### config.mk
export PLATFORM = ihp-sg13g2
export DESIGN_NAME = lift_call_scheduler
export DESIGN_NICKNAME = d
export VERILOG_FILES = /design/src/rtl/lift_call_scheduler.sv
export SDC_FILE = /design/constraint.sdc
export NUM_CORES = 1
export LEC_CHECK = 0
export ABC_AREA = 1
export BUFFER_PORTS_ARGS = -buffer_cell sg13g2_buf_1
export CORE_UTILIZATION = 39
export DETAILED_ROUTE_END_ITERATION = 7
export GPL_TIMING_DRIVEN = 0
export PLACE_DENSITY = 0.61
export SLEW_MARGIN = 5
export SYNTH_ARGS = -nofsm -noshare
export SYNTH_HDL_FRONTEND = slang
export SYNTH_SLANG_ARGS = --single-unit
### constraint.sdc
create_clock -name clk -period 4 [get_ports clk]
set_clock_uncertainty 0.2 [all_clocks]
set_input_delay 0.6 -clock clk [delete_from_list [all_inputs] [get_ports clk]]
set_output_delay 0.6 -clock clk [all_outputs]
set_load 0.05 [all_outputs]
### src/rtl/lift_call_scheduler.sv
// lift_call_scheduler: four-floor lift controller with a collective (SCAN) policy.
// Call buttons are ORed into a pending register. The car keeps its direction while
// calls remain ahead of it and reverses when none do. One shared down-counter times
// both the floor-to-floor travel and the door-open interval.
module lift_call_scheduler #(
    parameter int TRAVEL_CYC = 4,
    parameter int DOOR_CYC   = 3
) (
    input  logic       clk,
    input  logic       rst_n,
    input  logic [3:0] call,
    input  logic       door_hold,
    output logic [1:0] floor,
    output logic       dir_up,
    output logic       moving,
    output logic       door_open,
    output logic [3:0] pending,
    output logic       busy
);

    typedef enum logic [1:0] {
        S_IDLE   = 2'd0,
        S_MOVING = 2'd1,
        S_DOOR   = 2'd2
    } state_t;

    localparam logic [3:0] TRAVEL_LOAD = 4'(TRAVEL_CYC - 1);
    localparam logic [3:0] DOOR_LOAD   = 4'(DOOR_CYC - 1);

    state_t     r_state;
    logic [3:0] r_timer;
    logic [1:0] r_floor;
    logic       r_dir_up;
    logic [3:0] r_pending;

    state_t     w_state_n;
    logic [3:0] w_timer_n;
    logic [1:0] w_floor_n;
    logic       w_dir_up_n;
    logic [3:0] w_pending_n;
    logic [3:0] w_serve_mask;

    logic [1:0] w_next_floor;
    logic [3:0] w_above_mask;
    logic [3:0] w_below_mask;
    logic [3:0] w_beyond_mask;
    logic       w_calls_above;
    logic       w_calls_below;
    logic       w_calls_beyond;

    // Floor the car reaches when the current one-floor step completes.
    assign w_next_floor = r_dir_up ? (r_floor + 2'd1) : (r_floor - 2'd1);

    // Floor masks: strictly above/below the car, and strictly beyond the arrival floor in the travel direction.
    always_comb begin
        w_above_mask  = '0;
        w_below_mask  = '0;
        w_beyond_mask = '0;
        for (int i = 0; i < 4; i++) begin
            w_above_mask[i]  = (2'(i) > r_floor);
            w_below_mask[i]  = (2'(i) < r_floor);
            w_beyond_mask[i] = r_dir_up ? (2'(i) > w_next_floor) : (2'(i) < w_next_floor);
        end
    end

    assign w_calls_above  = |(r_pending & w_above_mask);
    assign w_calls_below  = |(r_pending & w_below_mask);
    assign w_calls_beyond = |(r_pending & w_beyond_mask);

    // Next-state logic: scheduling decisions use the latched calls only; new calls join next cycle.
    always_comb begin
        w_state_n    = r_state;
        w_timer_n    = r_timer;
        w_floor_n    = r_floor;
        w_dir_up_n   = r_dir_up;
        w_serve_mask = '0;

        case (r_state)
            S_IDLE: begin
                if (r_pending[r_floor]) begin
                    w_state_n    = S_DOOR;
                    w_timer_n    = DOOR_LOAD;
                    w_serve_mask = 4'(1) << r_floor;
                end else if (w_calls_above || w_calls_below) begin
                    w_dir_up_n = r_dir_up ? w_calls_above : !w_calls_below;
                    w_state_n  = S_MOVING;
                    w_timer_n  = TRAVEL_LOAD;
                end
            end

            S_MOVING: begin
                if (r_timer != 4'd0) begin
                    w_timer_n = r_timer - 4'd1;
                end else begin
                    w_floor_n = w_next_floor;
                    if (r_pending[w_next_floor]) begin
                        w_state_n    = S_DOOR;
                        w_timer_n    = DOOR_LOAD;
                        w_serve_mask = 4'(1) << w_next_floor;
                    end else if (w_calls_beyond) begin
                        w_timer_n = TRAVEL_LOAD;
                    end else begin
                        w_state_n = S_IDLE;
                    end
                end
            end

            S_DOOR: begin
                w_serve_mask = 4'(1) << r_floor;
                if (door_hold || call[r_floor]) begin
                    w_timer_n = DOOR_LOAD;
                end else if (r_timer != 4'd0) begin
                    w_timer_n = r_timer - 4'd1;
                end else begin
                    w_state_n = S_IDLE;
                end
            end

            default: begin
                w_state_n = S_IDLE;
                w_timer_n = '0;
            end
        endcase

        w_pending_n = (r_pending | call) & ~w_serve_mask;
    end

    // State, timer, position, direction and call register; reset aborts any travel or door cycle.
    always_ff @(posedge clk or negedge rst_n) begin
        if (!rst_n) begin
            r_state   <= S_IDLE;
            r_timer   <= '0;
            r_floor   <= '0;
            r_dir_up  <= 1'b1;
            r_pending <= '0;
        end else begin
            r_state   <= w_state_n;
            r_timer   <= w_timer_n;
            r_floor   <= w_floor_n;
            r_dir_up  <= w_dir_up_n;
            r_pending <= w_pending_n;
        end
    end

    assign floor     = r_floor;
    assign dir_up    = r_dir_up;
    assign moving    = (r_state == S_MOVING);
    assign door_open = (r_state == S_DOOR);
    assign pending   = r_pending;
    assign busy      = (r_state != S_IDLE) || (r_pending != 4'd0);

endmodule

### ihp-sg13g2_excerpts/config.mk
# Some lines of ihp-sg13g2/config.mk
# The design's config.mk overrides what is set with ?=.
export DONT_USE_CELLS += \
sg13g2_lgcp_1 \
sg13g2_sighold \
sg13g2_slgcp_1 \
sg13g2_dfrbp_2
export IO_PLACER_V ?= Metal2
export IO_PLACER_H ?= Metal3
export MIN_ROUTING_LAYER    ?= Metal2
export MAX_ROUTING_LAYER    ?= Metal5
### ihp-sg13g2_excerpts/tech.lef
# Some lines of ihp-sg13g2/lef/sg13g2_tech.lef
LAYER Metal2
  TYPE ROUTING ;
  DIRECTION VERTICAL ;
  PITCH 0.48 ;
  WIDTH 0.20 ;
END Metal2
LAYER Metal3
  TYPE ROUTING ;
  DIRECTION HORIZONTAL ;
  PITCH 0.42 ;
  WIDTH 0.20 ;
END Metal3
LAYER Metal4
  TYPE ROUTING ;
  DIRECTION VERTICAL ;
  PITCH 0.48 ;
  WIDTH 0.20 ;
END Metal4
LAYER Metal5
  TYPE ROUTING ;
  DIRECTION HORIZONTAL ;
  PITCH 0.42 ;
  WIDTH 0.20 ;
END Metal5
# Some lines of ihp-sg13g2/lef/sg13g2_stdcell.lef
SITE CoreSite
  CLASS CORE ;
  SIZE 0.48 BY 3.78 ;
END CoreSite
### ihp-sg13g2_excerpts/setRC.tcl
# Some lines of ihp-sg13g2/setRC.tcl
# Resistance in kohm and capacitance in pF, per um of wire. Final timing uses extracted values instead.
set_layer_rc -layer Metal2 -resistance 2.53519E-03 -capacitance 1.69121E-04
set_layer_rc -layer Metal3 -resistance 1.54329E-03 -capacitance 1.82832E-04
set_layer_rc -layer Metal4 -resistance 6.31424E-04 -capacitance 1.66454E-04
set_layer_rc -layer Metal5 -resistance 6.84051E-04 -capacitance 8.57431E-05
set_wire_rc -signal -resistance 2.07259E-03 -capacitance 1.73072E-04
set_wire_rc -clock -resistance 2.48603E-03 -capacitance 1.44812E-04
### ihp-sg13g2_excerpts/cells.lib
/* An excerpt, not the whole library; the values are those that the flow read. Cells: for some kinds
   of gate, the type with the most instances after synthesis (run 1). Some cells of the worst setup
   path after layout (run 1) are included. Some of that path's arcs have their delay table, with
   only the index points near the path's slews and loads. The other tables are samples, cut to their
   first index points. Everything else is left out. */
/* ihp-sg13g2/lib/sg13g2_stdcell_typ_1p20V_25C.lib */
library (sg13g2_stdcell_typ_1p20V_25C) {
  delay_model : table_lookup;
  capacitive_load_unit (1,pf);
  leakage_power_unit : "1pW";
  time_unit : "1ns";
  voltage_unit : "1V";
  nom_temperature : 25;
  nom_voltage : 1.2;
  operating_conditions (sg13g2_stdcell_typ_1p20V_25C) {
    process : 1;
    temperature : 25;
    voltage : 1.2;
  }
  power_lut_template (POWER_7x7ds1) {
    variable_1 : input_transition_time;
    variable_2 : total_output_net_capacitance;
  }
  lu_table_template (TIMING_DELAY_7x7ds1) {
    variable_1 : input_net_transition;
    variable_2 : total_output_net_capacitance;
  }
  power_lut_template (passive_POWER_7x1ds1) {
    variable_1 : input_transition_time;
  }
  cell (sg13g2_buf_1) {
    area : 7.2576;
    pin (X) {
      direction : "output";
      function : "A";
      timing () {
        related_pin : "A";
        timing_sense : positive_unate;
        timing_type : combinational;
        cell_fall (TIMING_DELAY_7x7ds1) {
          index_1 ("0.0186, 0.0966, 0.174");
          index_2 ("0.039, 0.0648");
          values ( \
            "0.142774, 0.200168", \
            "0.177085, 0.234525", \
            "0.198522, 0.256115" \
          );
        }
      }
    }
    pin (A) {
      direction : "input";
      capacitance : 0.00226339;
    }
  }
  cell (sg13g2_dfrbpq_1) {
    area : 48.9888;
    cell_leakage_power : 510.516;
    pin (Q) {
      direction : "output";
      function : "IQ";
      timing () {
        related_pin : "CLK";
        timing_sense : non_unate;
        timing_type : rising_edge;
        cell_fall (TIMING_DELAY_7x7ds1) {
          index_1 ("0.0186, 0.0966");
          index_2 ("0.001, 0.0234");
          values ( \
            "0.154285, 0.209118", \
            "0.191894, 0.246853" \
          );
        }
      }
    }
    pin (CLK) {
      direction : "input";
      capacitance : 0.00276968;
      internal_power () {
        rise_power (passive_POWER_7x1ds1) {
          index_1 ("0.0186, 0.0966");
          values ( \
            "0.0110468, 0.0106605" \
          );
        }
      }
    }
    pin (D) {
      direction : "input";
      capacitance : 0.00141962;
    }
    pin (RESET_B) {
      direction : "input";
      capacitance : 0.00508666;
    }
    ff (IQ,IQN) {
      clear : "RESET_B'";
      clocked_on : "CLK";
      next_state : "D";
    }
  }
  cell (sg13g2_inv_1) {
    area : 5.4432;
    cell_leakage_power : 63.0032;
    pin (Y) {
      direction : "output";
      function : "!(A)";
      timing () {
        related_pin : "A";
        timing_sense : negative_unate;
        timing_type : combinational;
        cell_fall (TIMING_DELAY_7x7ds1) {
          index_1 ("0.0966, 0.174, 0.3294");
          index_2 ("0.001, 0.0234, 0.039");
          values ( \
            "0.0396842, 0.11785, 0.155482", \
            "0.0504068, 0.151895, 0.196172", \
            "0.0639681, 0.20284, 0.259958" \
          );
        }
      }
    }
    pin (A) {
      direction : "input";
      capacitance : 0.00286745;
    }
  }
  cell (sg13g2_nand2_1) {
    area : 7.2576;
    cell_leakage_power : 81.2456;
    pin (Y) {
      direction : "output";
      function : "!(A*B)";
      timing () {
        related_pin : "A";
        timing_sense : negative_unate;
        timing_type : combinational;
        cell_fall (TIMING_DELAY_7x7ds1) {
          index_1 ("0.0186, 0.0966");
          index_2 ("0.001, 0.0234");
          values ( \
            "0.0301493, 0.124142", \
            "0.0529312, 0.165599" \
          );
        }
      }
      internal_power () {
        related_pin : "B";
        rise_power (POWER_7x7ds1) {
          index_1 ("0.0186, 0.0966, 0.174");
          index_2 ("0.001, 0.0234");
          values ( \
            "0.00191815, 0.00206323", \
            "0.00176814, 0.00192937", \
            "0.00188254, 0.00186873" \
          );
        }
      }
    }
    pin (A) {
      direction : "input";
      capacitance : 0.00288593;
    }
    pin (B) {
      direction : "input";
      capacitance : 0.00297812;
    }
  }
  cell (sg13g2_nor2_1) {
    area : 7.2576;
    cell_leakage_power : 82.9235;
    pin (Y) {
      direction : "output";
      function : "!(A+B)";
    }
    pin (A) {
      direction : "input";
      capacitance : 0.00304068;
    }
    pin (B) {
      direction : "input";
      capacitance : 0.00291906;
    }
  }
}
Cells and area after synthesis (run 1), for the excerpt's cell types
{"cell_type": "nand2_1", "count": 34, "total_area_um2": 246.8}
{"cell_type": "inv_1", "count": 20, "total_area_um2": 108.9}
{"cell_type": "nor2_1", "count": 15, "total_area_um2": 108.9}
{"cell_type": "dfrbpq_1", "count": 13, "total_area_um2": 636.9}
{"cell_type": "types not in the excerpt (16)", "count": 63, "total_area_um2": 645.7}
{"cell_type": "total", "count": 145, "total_area_um2": 1747.1}

Slew, load and delay along the final worst setup path (run 1)
With extracted wires. A load is pins plus wire; the timer also models wire resistance, so a delay can differ from the table's value at that load.
{"block": "layout_path_start", "kind": "register to output", "launch_clk_at_ns": 0.1795}
{"cell_type": "dfrbpq_1", "pins": "CLK to Q", "edge_in_out": "rise to fall", "wire_delay_in_ns": 0.0000, "in_slew_ns": 0.0821, "fanout": 4, "output_load_pF": 0.0142, "arc_delay_ns": 0.2172, "out_arrival_ns": 0.3967}
{"cell_type": "inv_1", "pins": "A to Y", "edge_in_out": "fall to rise", "wire_delay_in_ns": 0.0001, "in_slew_ns": 0.0516, "fanout": 3, "output_load_pF": 0.0169, "arc_delay_ns": 0.0813, "out_arrival_ns": 0.4780}
{"cell_type": "nand2_1", "pins": "A to Y", "edge_in_out": "rise to fall", "wire_delay_in_ns": 0.0001, "in_slew_ns": 0.0799, "fanout": 2, "output_load_pF": 0.0099, "arc_delay_ns": 0.0913, "out_arrival_ns": 0.5694}
{"cell_type": "nor4_1", "pins": "D to Y", "edge_in_out": "fall to rise", "wire_delay_in_ns": 0.0001, "in_slew_ns": 0.0749, "fanout": 3, "output_load_pF": 0.0152, "arc_delay_ns": 0.2598, "out_arrival_ns": 0.8294}
{"cell_type": "inv_1", "pins": "A to Y", "edge_in_out": "rise to fall", "wire_delay_in_ns": 0.0003, "in_slew_ns": 0.3026, "fanout": 1, "output_load_pF": 0.0028, "arc_delay_ns": 0.0725, "out_arrival_ns": 0.9022}
{"cell_type": "buf_1", "pins": "A to X", "edge_in_out": "fall to fall", "wire_delay_in_ns": 0.0000, "in_slew_ns": 0.0565, "fanout": 1, "output_load_pF": 0.0524, "arc_delay_ns": 0.1887, "out_arrival_ns": 1.0908}
{"block": "layout_capture", "t_arrival_ns": 1.0915, "t_required_ns": 3.2000, "setup_slack_ns": 2.1085}

==> flow_metrics.env, run 1 <==
export IMPL_status="completed"
export IMPL_core_sq_um=4260
export IMPL_syn_to_final_growth_pct=9.76
export IMPL_netSwitchingPower_uw=359
export IMPL_clkPwrFrac_pct=5.9
export IMPL_worstSetupStartpointType="flip-flop"
export IMPL_syn_nets=152
export IMPL_cts_hold_buf=0
export IMPL_crit_slowest_cell="nor4_1"
export IMPL_num_tap_cells=0
export IMPL_synth_area_leaders="dfrbpq_1 (36%), nand2_1 (14%), inv_1 (6.2%)"
export IMPL_max_freq_mhz=529
export IMPL_hold_path_startpoint="r_timer[3]"
export IMPL_htreeDepth=1
export IMPL_r2r_start="floor[0]"
export IMPL_wirelength_um=3720
export IMPL_slew_viol_final=0
export IMPL_yosysTopAreaCell="dfrbpq_1"
export IMPL_crit_top_cell="inv_1"
export IMPL_grt_pass1_wl_um=6080
export IMPL_cp_end_kind="primary output"
export IMPL_relSlewSlack_pct=87.9
export IMPL_worstHoldPathType="reg -> reg"
export IMPL_period_share_pct=47.3
export IMPL_grt_util_all_layers_pct=5.32
export IMPL_drc=0
export IMPL_via_count=1014
export IMPL_metal3RoutedLength_um=1580
export IMPL_startpoint="pending[0]"
export IMPL_leakagePower_uw=0.149
export IMPL_synth_cell_area_sq_um=1750
export IMPL_antenna_left=0
export IMPL_grt_max_degree=9
export IMPL_p_per_area_nw_per_um2=393
export IMPL_grt_overflow_total=0
export IMPL_syn_area_per_cell_sq_um=12.1
export IMPL_rows=17
export IMPL_drv_fanout=0
export IMPL_ys_dominant_reg_cell="dfrbpq_1"
export IMPL_root_buffer="buf_2"
export IMPL_ctsResizeCount=0
export IMPL_die_h_um=102
export IMPL_syn_instance_count=145
export IMPL_hold_viol=0
export IMPL_cpPeakStageDelay_ns=0.26
export IMPL_numCtsBuffers=3
export IMPL_io_buffer_count=16
export IMPL_wl_per_cell_um=22.1
export IMPL_vias_per_cell=6.04
export IMPL_wl_metal4_um=131
export IMPL_cts_tree="built"
export IMPL_netlist_top_cells_count="nand2_1 (34), inv_1 (20), nor2_1 (15)"
export IMPL_die_w_um=102
export IMPL_setup_violations_final=0
export IMPL_hpwl_um=3050
export IMPL_worst_pin_slew_ns=0.303
export IMPL_ir_worst_vdd_v=0.00321
export IMPL_drive_above_1_share_pct=8.93
export IMPL_start_util_pct=41.0
export IMPL_place_ws_ns=2.24
export IMPL_finalCriticalPeriod_ns=1.89
export IMPL_post_cts_setup_buffer_count=0
export IMPL_synth_top_area_share_pct=36.5
export IMPL_die_area_sq_um=10400
export IMPL_ys_warn_count=1
export IMPL_clkTransAtPathRegs_ns=0.08
export IMPL_p_sw_share_pct=47.7
export IMPL_rsz0062_at_grt="false"
export IMPL_gp_congestion=0.474
export IMPL_p_int_uw=394
export IMPL_path_cells="inv_1 > nand2_1 > nor4_1 > inv_1 > buf_1"
export IMPL_drt_first_pass_iters=4
export IMPL_drt_metal2_wl_um=2000
export IMPL_clkLatencyLatePin_ns=0.18
export IMPL_power_frac_seq_pct=39.5
export IMPL_max_cap_viol_count=0
export IMPL_synth_seq_cells=13
export IMPL_layout_setup_ws_ns=2.11
export IMPL_antenna_found_initial=0
export IMPL_cp_required_ns=3.20
export IMPL_setup_tns_ns=0
export IMPL_cts_buffer_depth=2
export IMPL_grt_pass1_vias=974
export IMPL_nets=176
export IMPL_antenna_cells=0
export IMPL_arrival_ns=1.09
export IMPL_ys_types=20
export IMPL_critPathKind="reg -> out"
export IMPL_num_io_pins=17
export IMPL_drt_first_iter_violations=95
export IMPL_cp_max_fo=4
export IMPL_clock_sinks=13
export IMPL_pwr_share_comb_pct=54.6
export IMPL_yosysSeqAreaShare_pct=36.5
export IMPL_synth_most_common_cell="nand2_1"
-- cells in the final DEF (no fill, tap or decap) --
master / instances
nand3_1: 10
inv_8: 2
inv_1: 21
nor2b_1: 3
nor2_1: 15
nor4_1: 1
nor2_2: 2
nand2b_2: 1
and2_1: 2
a21oi_1: 7
nand2_1: 34
buf_1: 19
a22oi_1: 5
nor3_1: 4
nand4_1: 1
o21ai_1: 11
dfrbpq_1: 13
buf_2: 3
xnor2_1: 2
nand2b_1: 3
a221oi_1: 2
nand2_2: 7
-- cell families (layout without fill, tap and decap cells) --
group | Yosys count | in the layout | synth area share (%)
AOI/OAI and AO/OA | 25 | 25 | 14.1
xor gates and xnor gates | 2 | 2 | 1.66
buffers and inverters | 22 | 45 | 8.31
DFF | 13 | 13 | 36.5
and+or+nand+nor | 83 | 83 | 39.5
-- path summary, 6_finish.rpt --
path / endpoint / cells after the start / slack, ns
worst max-delay path: busy / 5 / 2.11
worst min-delay path: r_timer[3] / 2 / 0.12
worst max register to register: r_timer[3] / 11 / 2.21
worst min register to register: r_timer[3] / 2 / 0.12
max in group asynchronous: r_timer[1] / 2 / 2.93
min in group asynchronous: r_state[0] / 2 / 0.57
-- registers in the layout, summed over array words and instances, names as in the netlist --
signal	cells
dir_up	1
r_timer	4
floor	2
pending	4
r_state	2
-- routing by layer --
metal | GRT usage [%] | vias up | share of wire, %
Metal5 | 0 | - | 0
Metal4 | 0 | 0 | 3.5
Metal3 | 7.50 | 27 | 42
Metal2 | 14.8 | 460 | 54
Metal1 | - | 527 | -
-- critical path: cells and delay by family, from the launching register on --
family | cells | cell delay (ns)
buffers and inverters | 3 | 0.34
flip-flops | 1 | 0.22
AND/OR/NAND/NOR | 2 | 0.35
-- per-stage QoR --
| stage | instance area (sq um) | instances | power (uW) | utilization, % | hold WS, ns |
|---|---|---|---|---|---|
| 3_3_place_gp | 1860 | 161 | 697 | 43.8 | 0.0884 |
| 5_1_grt | 1920 | 168 | 819 | 45.1 | 0.137 |
| 6_report | 1920 | 168 | 753 | 45.1 | 0.117 |
| 3_5_place_dp | 1890 | 164 | 713 | 44.3 | 0.0948 |
| 2_1_floorplan | 1750 | 145 | 610 | - | 0.0739 |
| 4_1_cts | 1920 | 168 | 757 | 45.1 | 0.120 |
-- power groups by stage --
stage | clock [uW] | sequential (uW) | combinational, uW
6_report | 44.3 | 297 | 411
3_5_place_dp | 0 | 301 | 412
4_1_cts | 46.1 | 298 | 413
3_3_place_gp | 0 | 300 | 397
5_1_grt | 52.1 | 303 | 464
2_1_floorplan | 0 | 326 | 284
-- layout make-up --
class                           count  area, sq um
Inverter                           22          145
Clock buffer                        3         27.2
Multi-Input combinational cell    110          965
Timing Repair Buffer               19          138
Clock inverter                      1         5.44
Sequential cell                    13          637
Fill cell                         286         2340
Power figures use the tool's default switching activity.
==> inputs of run 2 (changes only) <==
- ABC_AREA: 1 -> 0
- PLACE_DENSITY: 0.61 -> 0.62
- clock period: 4 -> 2 ns (I/O delays scaled with it)
==> run 2 against run 1 <==
Against the previous run: count of clock-buffer cells in the layout did not move; final cell count down 15%; non-clock buffer count is 14 higher; global-route usage fell by 0.25 points.
==> flow_metrics.env, run 2 <==
export IMPL_ys_dominant_reg_cell="dfrbpq_1"
export IMPL_gp_congestion=0.529
export IMPL_hpwl_um=2780
export IMPL_die_w_um=101
export IMPL_drv_fanout=0
export IMPL_drt_first_iter_violations=92
export IMPL_grt_util_all_layers_pct=5.08
export IMPL_wirelength_um=3440
export IMPL_p_total_uw=1310
export IMPL_synth_top_area_share_pct=37.2
export IMPL_grt_pass1_wl_um=6010
export IMPL_crit_top_cell="buf_1"
export IMPL_worst_pin_slew_ns=0.319
export IMPL_antenna_cells=0
export IMPL_relSlewSlack_pct=87.3
export IMPL_drive_above_1_share_pct=5.63
export IMPL_root_buffer="buf_2"
export IMPL_metal4_usage_pct=0
export IMPL_grt_use_metal3_pct=7.47
export IMPL_cpPeakStageDelay_ns=0.30
export IMPL_clkLatencyLatePin_ns=0.17
export IMPL_syn_nets=119
export IMPL_grt_pass1_vias=953
export IMPL_num_tap_cells=0
export IMPL_crit_slowest_cell="a221oi_1"
export IMPL_syn_to_final_growth_pct=12.9
export IMPL_antenna_left=0
export IMPL_critPathKind="reg -> reg"
export IMPL_numCtsBuffers=3
export IMPL_max_cap_viol_count=0
export IMPL_start_util_pct=40.5
export IMPL_syn_area_per_cell_sq_um=15.3
export IMPL_cp_required_ns=1.86
export IMPL_layout_common_cells="buf_1 (30), o21ai_1 (16), dfrbpq_1 (13), a21oi_1 (9), nor3_1 (8)"
export IMPL_yosysTopAreaCell="dfrbpq_1"
export IMPL_arrival_ns=1.60
export IMPL_nFillCells=265
export IMPL_ys_warn_count=1
export IMPL_core_sq_um=4230
export IMPL_use_metal2_pct=13.7
export IMPL_path_cells="buf_8 > buf_1 > buf_1 > inv_1 > nand3_1 > and4_1 > a221oi_1 > and3_1 > a21o_1"
export IMPL_status="completed"
export IMPL_p_per_area_nw_per_um2=676
export IMPL_worstHoldPathType="reg -> reg"
export IMPL_num_io_pins=17
export IMPL_cp_end_kind="flip-flop"
export IMPL_cts_hold_buf=0
export IMPL_synth_area_leaders="dfrbpq_1 (37%), o21ai_1 (8.5%), a21oi_1 (4.8%)"
export IMPL_slew_viol_final=0
export IMPL_drt_first_pass_iters=4
export IMPL_io_buffer_count=16
export IMPL_clkTransAtPathRegs_ns=0.08
export IMPL_setup_violations_final=0
export IMPL_hold_viol=0
export IMPL_post_cts_setup_buffer_count=0
export IMPL_vias_per_cell=6.61
export IMPL_grt_overflow_total=0
export IMPL_period_share_pct=87.1
export IMPL_ir_worst_vdd_v=0.00902
export IMPL_max_freq_mhz=574
export IMPL_ctsResizeCount=0
export IMPL_synth_seq_cells=13
export IMPL_setup_tns_ns=0
export IMPL_cp_max_fo=8
export IMPL_yosysSeqAreaShare_pct=37.2
export IMPL_antenna_found_initial=0
export IMPL_grt_busiest_layer="Metal2"
export IMPL_cts_buffer_depth=2
export IMPL_ys_types=29
export IMPL_finalCriticalPeriod_ns=1.74
export IMPL_worstSetupStartpointType="flip-flop"
export IMPL_leakagePower_uw=0.151
export IMPL_grt_max_degree=9
export IMPL_rows=17
export IMPL_wl_per_cell_um=24.3
export IMPL_synth_cell_area_sq_um=1710
export IMPL_cts_tree="built"
export IMPL_final_common_cell="buf_1"
export IMPL_syn_instance_count=112
export IMPL_r2r_start="floor[1]"
export IMPL_drc=0
export IMPL_netlist_top_cells_count="o21ai_1 (16), dfrbpq_1 (13), a21oi_1 (9)"
export IMPL_synth_most_common_cell="o21ai_1"
export IMPL_via_count=938
export IMPL_nets=150
export IMPL_die_h_um=101
export IMPL_htreeDepth=1
export IMPL_hold_path_startpoint="r_timer[3]"
export IMPL_clock_sinks=13
export IMPL_startpoint="floor[1]"
export IMPL_rsz0062_at_grt="false"
export IMPL_die_area_sq_um=10300
-- run 2: cell types whose count changed after synthesis, moves of 3 or more --
cell     change
buf_1        +4
nand3_1      -7
xor2_1       +3
a21o_1       +5
nor3_1       +4
nand4_1      +3
o21ai_1      +5
nor2_1       -8
inv_1       -14
a22oi_1      -4
nand2_1     -31
nand2_2      -7
-- run 2: area by class of cell --
type / instances / area, sq um / share of cell area, %
clock inverters: 1 / 5.44 / 0.281
clock buffers: 3 / 27.2 / 1.41
multi-input cells: 86 / 936 / 48.4
flip-flops and latches: 13 / 637 / 32.9
repair buffers: 26 / 189 / 9.76
plain buffers: 7 / 107 / 5.53
inverters: 6 / 32.7 / 1.69
-- run 2: per-stage QoR --
stage | instances | worst slack (ns) | util (%) | cell area, sq um | hold WS (ns)
after floorplan | 112 | 0.311 | - | 1710 | 0.0638
after global placement | 128 | 0.344 | 43.3 | 1830 | 0.0816
after detailed placement | 138 | 0.303 | 45.0 | 1900 | 0.0839
after CTS | 142 | 0.254 | 45.8 | 1930 | 0.105
after global routing | 142 | 0.113 | 45.8 | 1930 | 0.114
final | 142 | 0.259 | 45.8 | 1930 | 0.0965
-- run 2: report_power, final --
group	total [uW]	switching (uW)	internal, uW
Combinational	703	427	276
Clock	85.3	53.4	31.7
Sequential	519	49.4	469
Total	1310	529	777
-- run 2: logic make-up after synthesis --
group / share of synthesized area (%)
buffers and inverters: 8.16
AOI/OAI and AO/OA: 19.3
xor gates and xnor gates: 5.08
muxes: 6.57
DFF: 37.2
and+or+nand+nor: 23.7
-- run 2: final timing paths --
check	endpoint	slack, ns	cells past startpoint
max reg2reg	r_timer[2]	0.26	9
max	r_timer[2]	0.26	9
max in group asynchronous	floor[0]	1.19	2
min in group asynchronous	r_state[1]	0.29	2
min reg2reg	r_timer[3]	0.1	1
min	r_timer[3]	0.1	1
-- run 2: layer usage --
layer / routed length, um / up-vias
Metal5: 0 / -
Metal4: 163 / 0
Metal3: 1560 / 34
Metal2: 1720 / 433
Metal1: - / 471
-- run 2: critical path, delay by kind of cell (launching register included) --
kind / cells / cell delay (ns)
compound gates: 2 / 0.37
flops: 1 / 0.22
buf+inv: 4 / 0.43
simple gates: 3 / 0.41
==> inputs of run 3 (changes only) <==
- PLACE_DENSITY: 0.62 -> 0.7
==> run 3 against run 2 <==
Against the previous run: highest routed layer unchanged; final area unchanged; sequential power is essentially flat; sequential share of layout area stayed put; clock power up 2.9%; non-clock buffer count unchanged; global-route usage is 0.12 points higher; first-iteration DRC count grew 5.4%; via count decreased by 3.9%; wire length increased by 0.15%.
==> flow_metrics.env, run 3 (synthesis gave the netlist of run 2 again) <==
export IMPL_numCtsBuffers=3
export IMPL_cp_max_fo=8
export IMPL_netSwitchingPower_uw=538
export IMPL_drt_first_iter_violations=97
export IMPL_via_count=901
export IMPL_worstHoldPathType="reg -> reg"
export IMPL_grt_util_all_layers_pct=5.20
export IMPL_io_buffer_count=16
export IMPL_cp_required_ns=1.86
export IMPL_hold_viol=0
export IMPL_rsz0062_at_grt="false"
export IMPL_antenna_cells=0
export IMPL_period_share_pct=87.0
export IMPL_ir_worst_vdd_v=0.00511
export IMPL_wirelength_um=3450
export IMPL_cp_end_kind="flip-flop"
export IMPL_root_buffer="buf_2"
export IMPL_clkTransAtPathRegs_ns=0.08
export IMPL_critPathKind="reg -> reg"
export IMPL_die_w_um=101
export IMPL_rr_worst_depth=9
export IMPL_post_cts_setup_buffer_count=0
export IMPL_clock_sinks=13
export IMPL_core_sq_um=4230
export IMPL_seqCellArea_sq_um=637
export IMPL_rows=17
export IMPL_drc=0
export IMPL_cts_hold_buf=0
export IMPL_die_h_um=101
export IMPL_gp_congestion=0.528
export IMPL_drv_fanout=0
export IMPL_nets=150
export IMPL_slew_viol_final=0
export IMPL_antenna_left=0
export IMPL_layout_common_cells="buf_1 (30), o21ai_1 (16), dfrbpq_1 (13), a21oi_1 (9), nor3_1 (8)"
export IMPL_grt_pass1_wl_um=6030
export IMPL_syn_to_final_growth_pct=12.9
export IMPL_p_per_area_nw_per_um2=680
export IMPL_num_tap_cells=0
export IMPL_grt_max_degree=9
export IMPL_arrival_ns=1.60
export IMPL_relSlewSlack_pct=87.4
export IMPL_hpwl_um=2710
export IMPL_final_cells=142
export IMPL_drt_first_pass_iters=4
export IMPL_placed_cells=138
export IMPL_multi_input_area_sq_um=936
export IMPL_setup_tns_ns=0
export IMPL_holdPathStages=1
export IMPL_final_common_cell="buf_1"
export IMPL_worstSetupStartpointType="flip-flop"
export IMPL_clkPwrFrac_pct=6.7
export IMPL_setup_violations_final=0
export IMPL_grt_pass1_vias=985
export IMPL_max_cap_viol_count=0
export IMPL_drive_above_1_share_pct=5.63
export IMPL_wl_per_cell_um=24.3
export IMPL_htreeDepth=1
export IMPL_pwr_share_comb_pct=53.7
export IMPL_worst_pin_slew_ns=0.316
export IMPL_grt_overflow_total=0
export IMPL_ctsResizeCount=0
export IMPL_max_freq_mhz=575
export IMPL_clkLatencyLatePin_ns=0.18
export IMPL_power_frac_seq_pct=39.7
export IMPL_vias_per_cell=6.35
export IMPL_start_util_pct=40.5
export IMPL_status="completed"
export IMPL_cts_tree="built"
export IMPL_finalCriticalPeriod_ns=1.74
export IMPL_p_int_uw=777
export IMPL_num_io_pins=17
export IMPL_leakagePower_uw=0.152
export IMPL_die_area_sq_um=10300
export IMPL_cts_buffer_depth=2
export IMPL_nFillCells=264
export IMPL_p_sw_share_pct=40.9
export IMPL_antenna_found_initial=0
## run 3: cell counts in the layout (fill, tap and decap cells not counted)
Identical to the previous run, type by type.
## run 3: area by class of cell
class	instances	area share, %
Timing Repair Buffer	26	9.76
Clock inverter	1	0.281
Multi-Input combinational cell	86	48.4
Sequential cell	13	32.9
Clock buffer	3	1.41
Inverter	6	1.69
Buffer	7	5.53
## run 3: through the flow
step                      power, uW  area, sq um  setup slack, ns  hold WS [ns]  util [%]
after floorplan                1060         1710            0.311        0.0638         -
after detailed placement       1220         1900            0.337        0.0806      45.0
after global placement         1180         1830            0.348        0.0799      43.3
after global routing           1410         1930            0.100         0.119      45.8
after CTS                      1310         1930            0.266         0.102      45.8
final                          1310         1930            0.261        0.0974      45.8
## run 3: path summary, 6_finish.rpt
path                             from         end  slack, ns
max                          floor[1]  r_timer[2]       0.26
min                        r_timer[3]  r_timer[3]        0.1
max reg2reg                  floor[1]  r_timer[2]       0.26
min reg2reg                r_timer[3]  r_timer[3]        0.1
max in group asynchronous       rst_n  r_state[0]       1.20
min in group asynchronous       rst_n  r_state[1]       0.29
## run 3: power by group through the flow
stage	sequential (uW)	combinational, uW	clock (uW)
floorplan	617	439	0
global placement	552	626	0
detailed placement	527	697	0
CTS	521	704	89.4
global route	529	783	99.8
finish	521	705	87.8
## run 3: layer usage
| layer | vias up | wire length (um) | track usage, % |
|---|---|---|---|
| Metal1 | 471 | - | - |
| Metal2 | 404 | 1760 | 13.1 |
| Metal3 | 26 | 1580 | 8.12 |
| Metal4 | 0 | 107 | 0.236 |
| Metal5 | - | 0 | 0 |
## run 3: worst max-delay path, cell delays in order (launching register included)
cell      delay [ns]
dfrbpq_1        0.22
buf_8           0.09
buf_1           0.09
buf_1           0.17
inv_1           0.07
nand3_1         0.08
and4_1          0.14
a221oi_1        0.30
and3_1          0.20
a21o_1          0.07
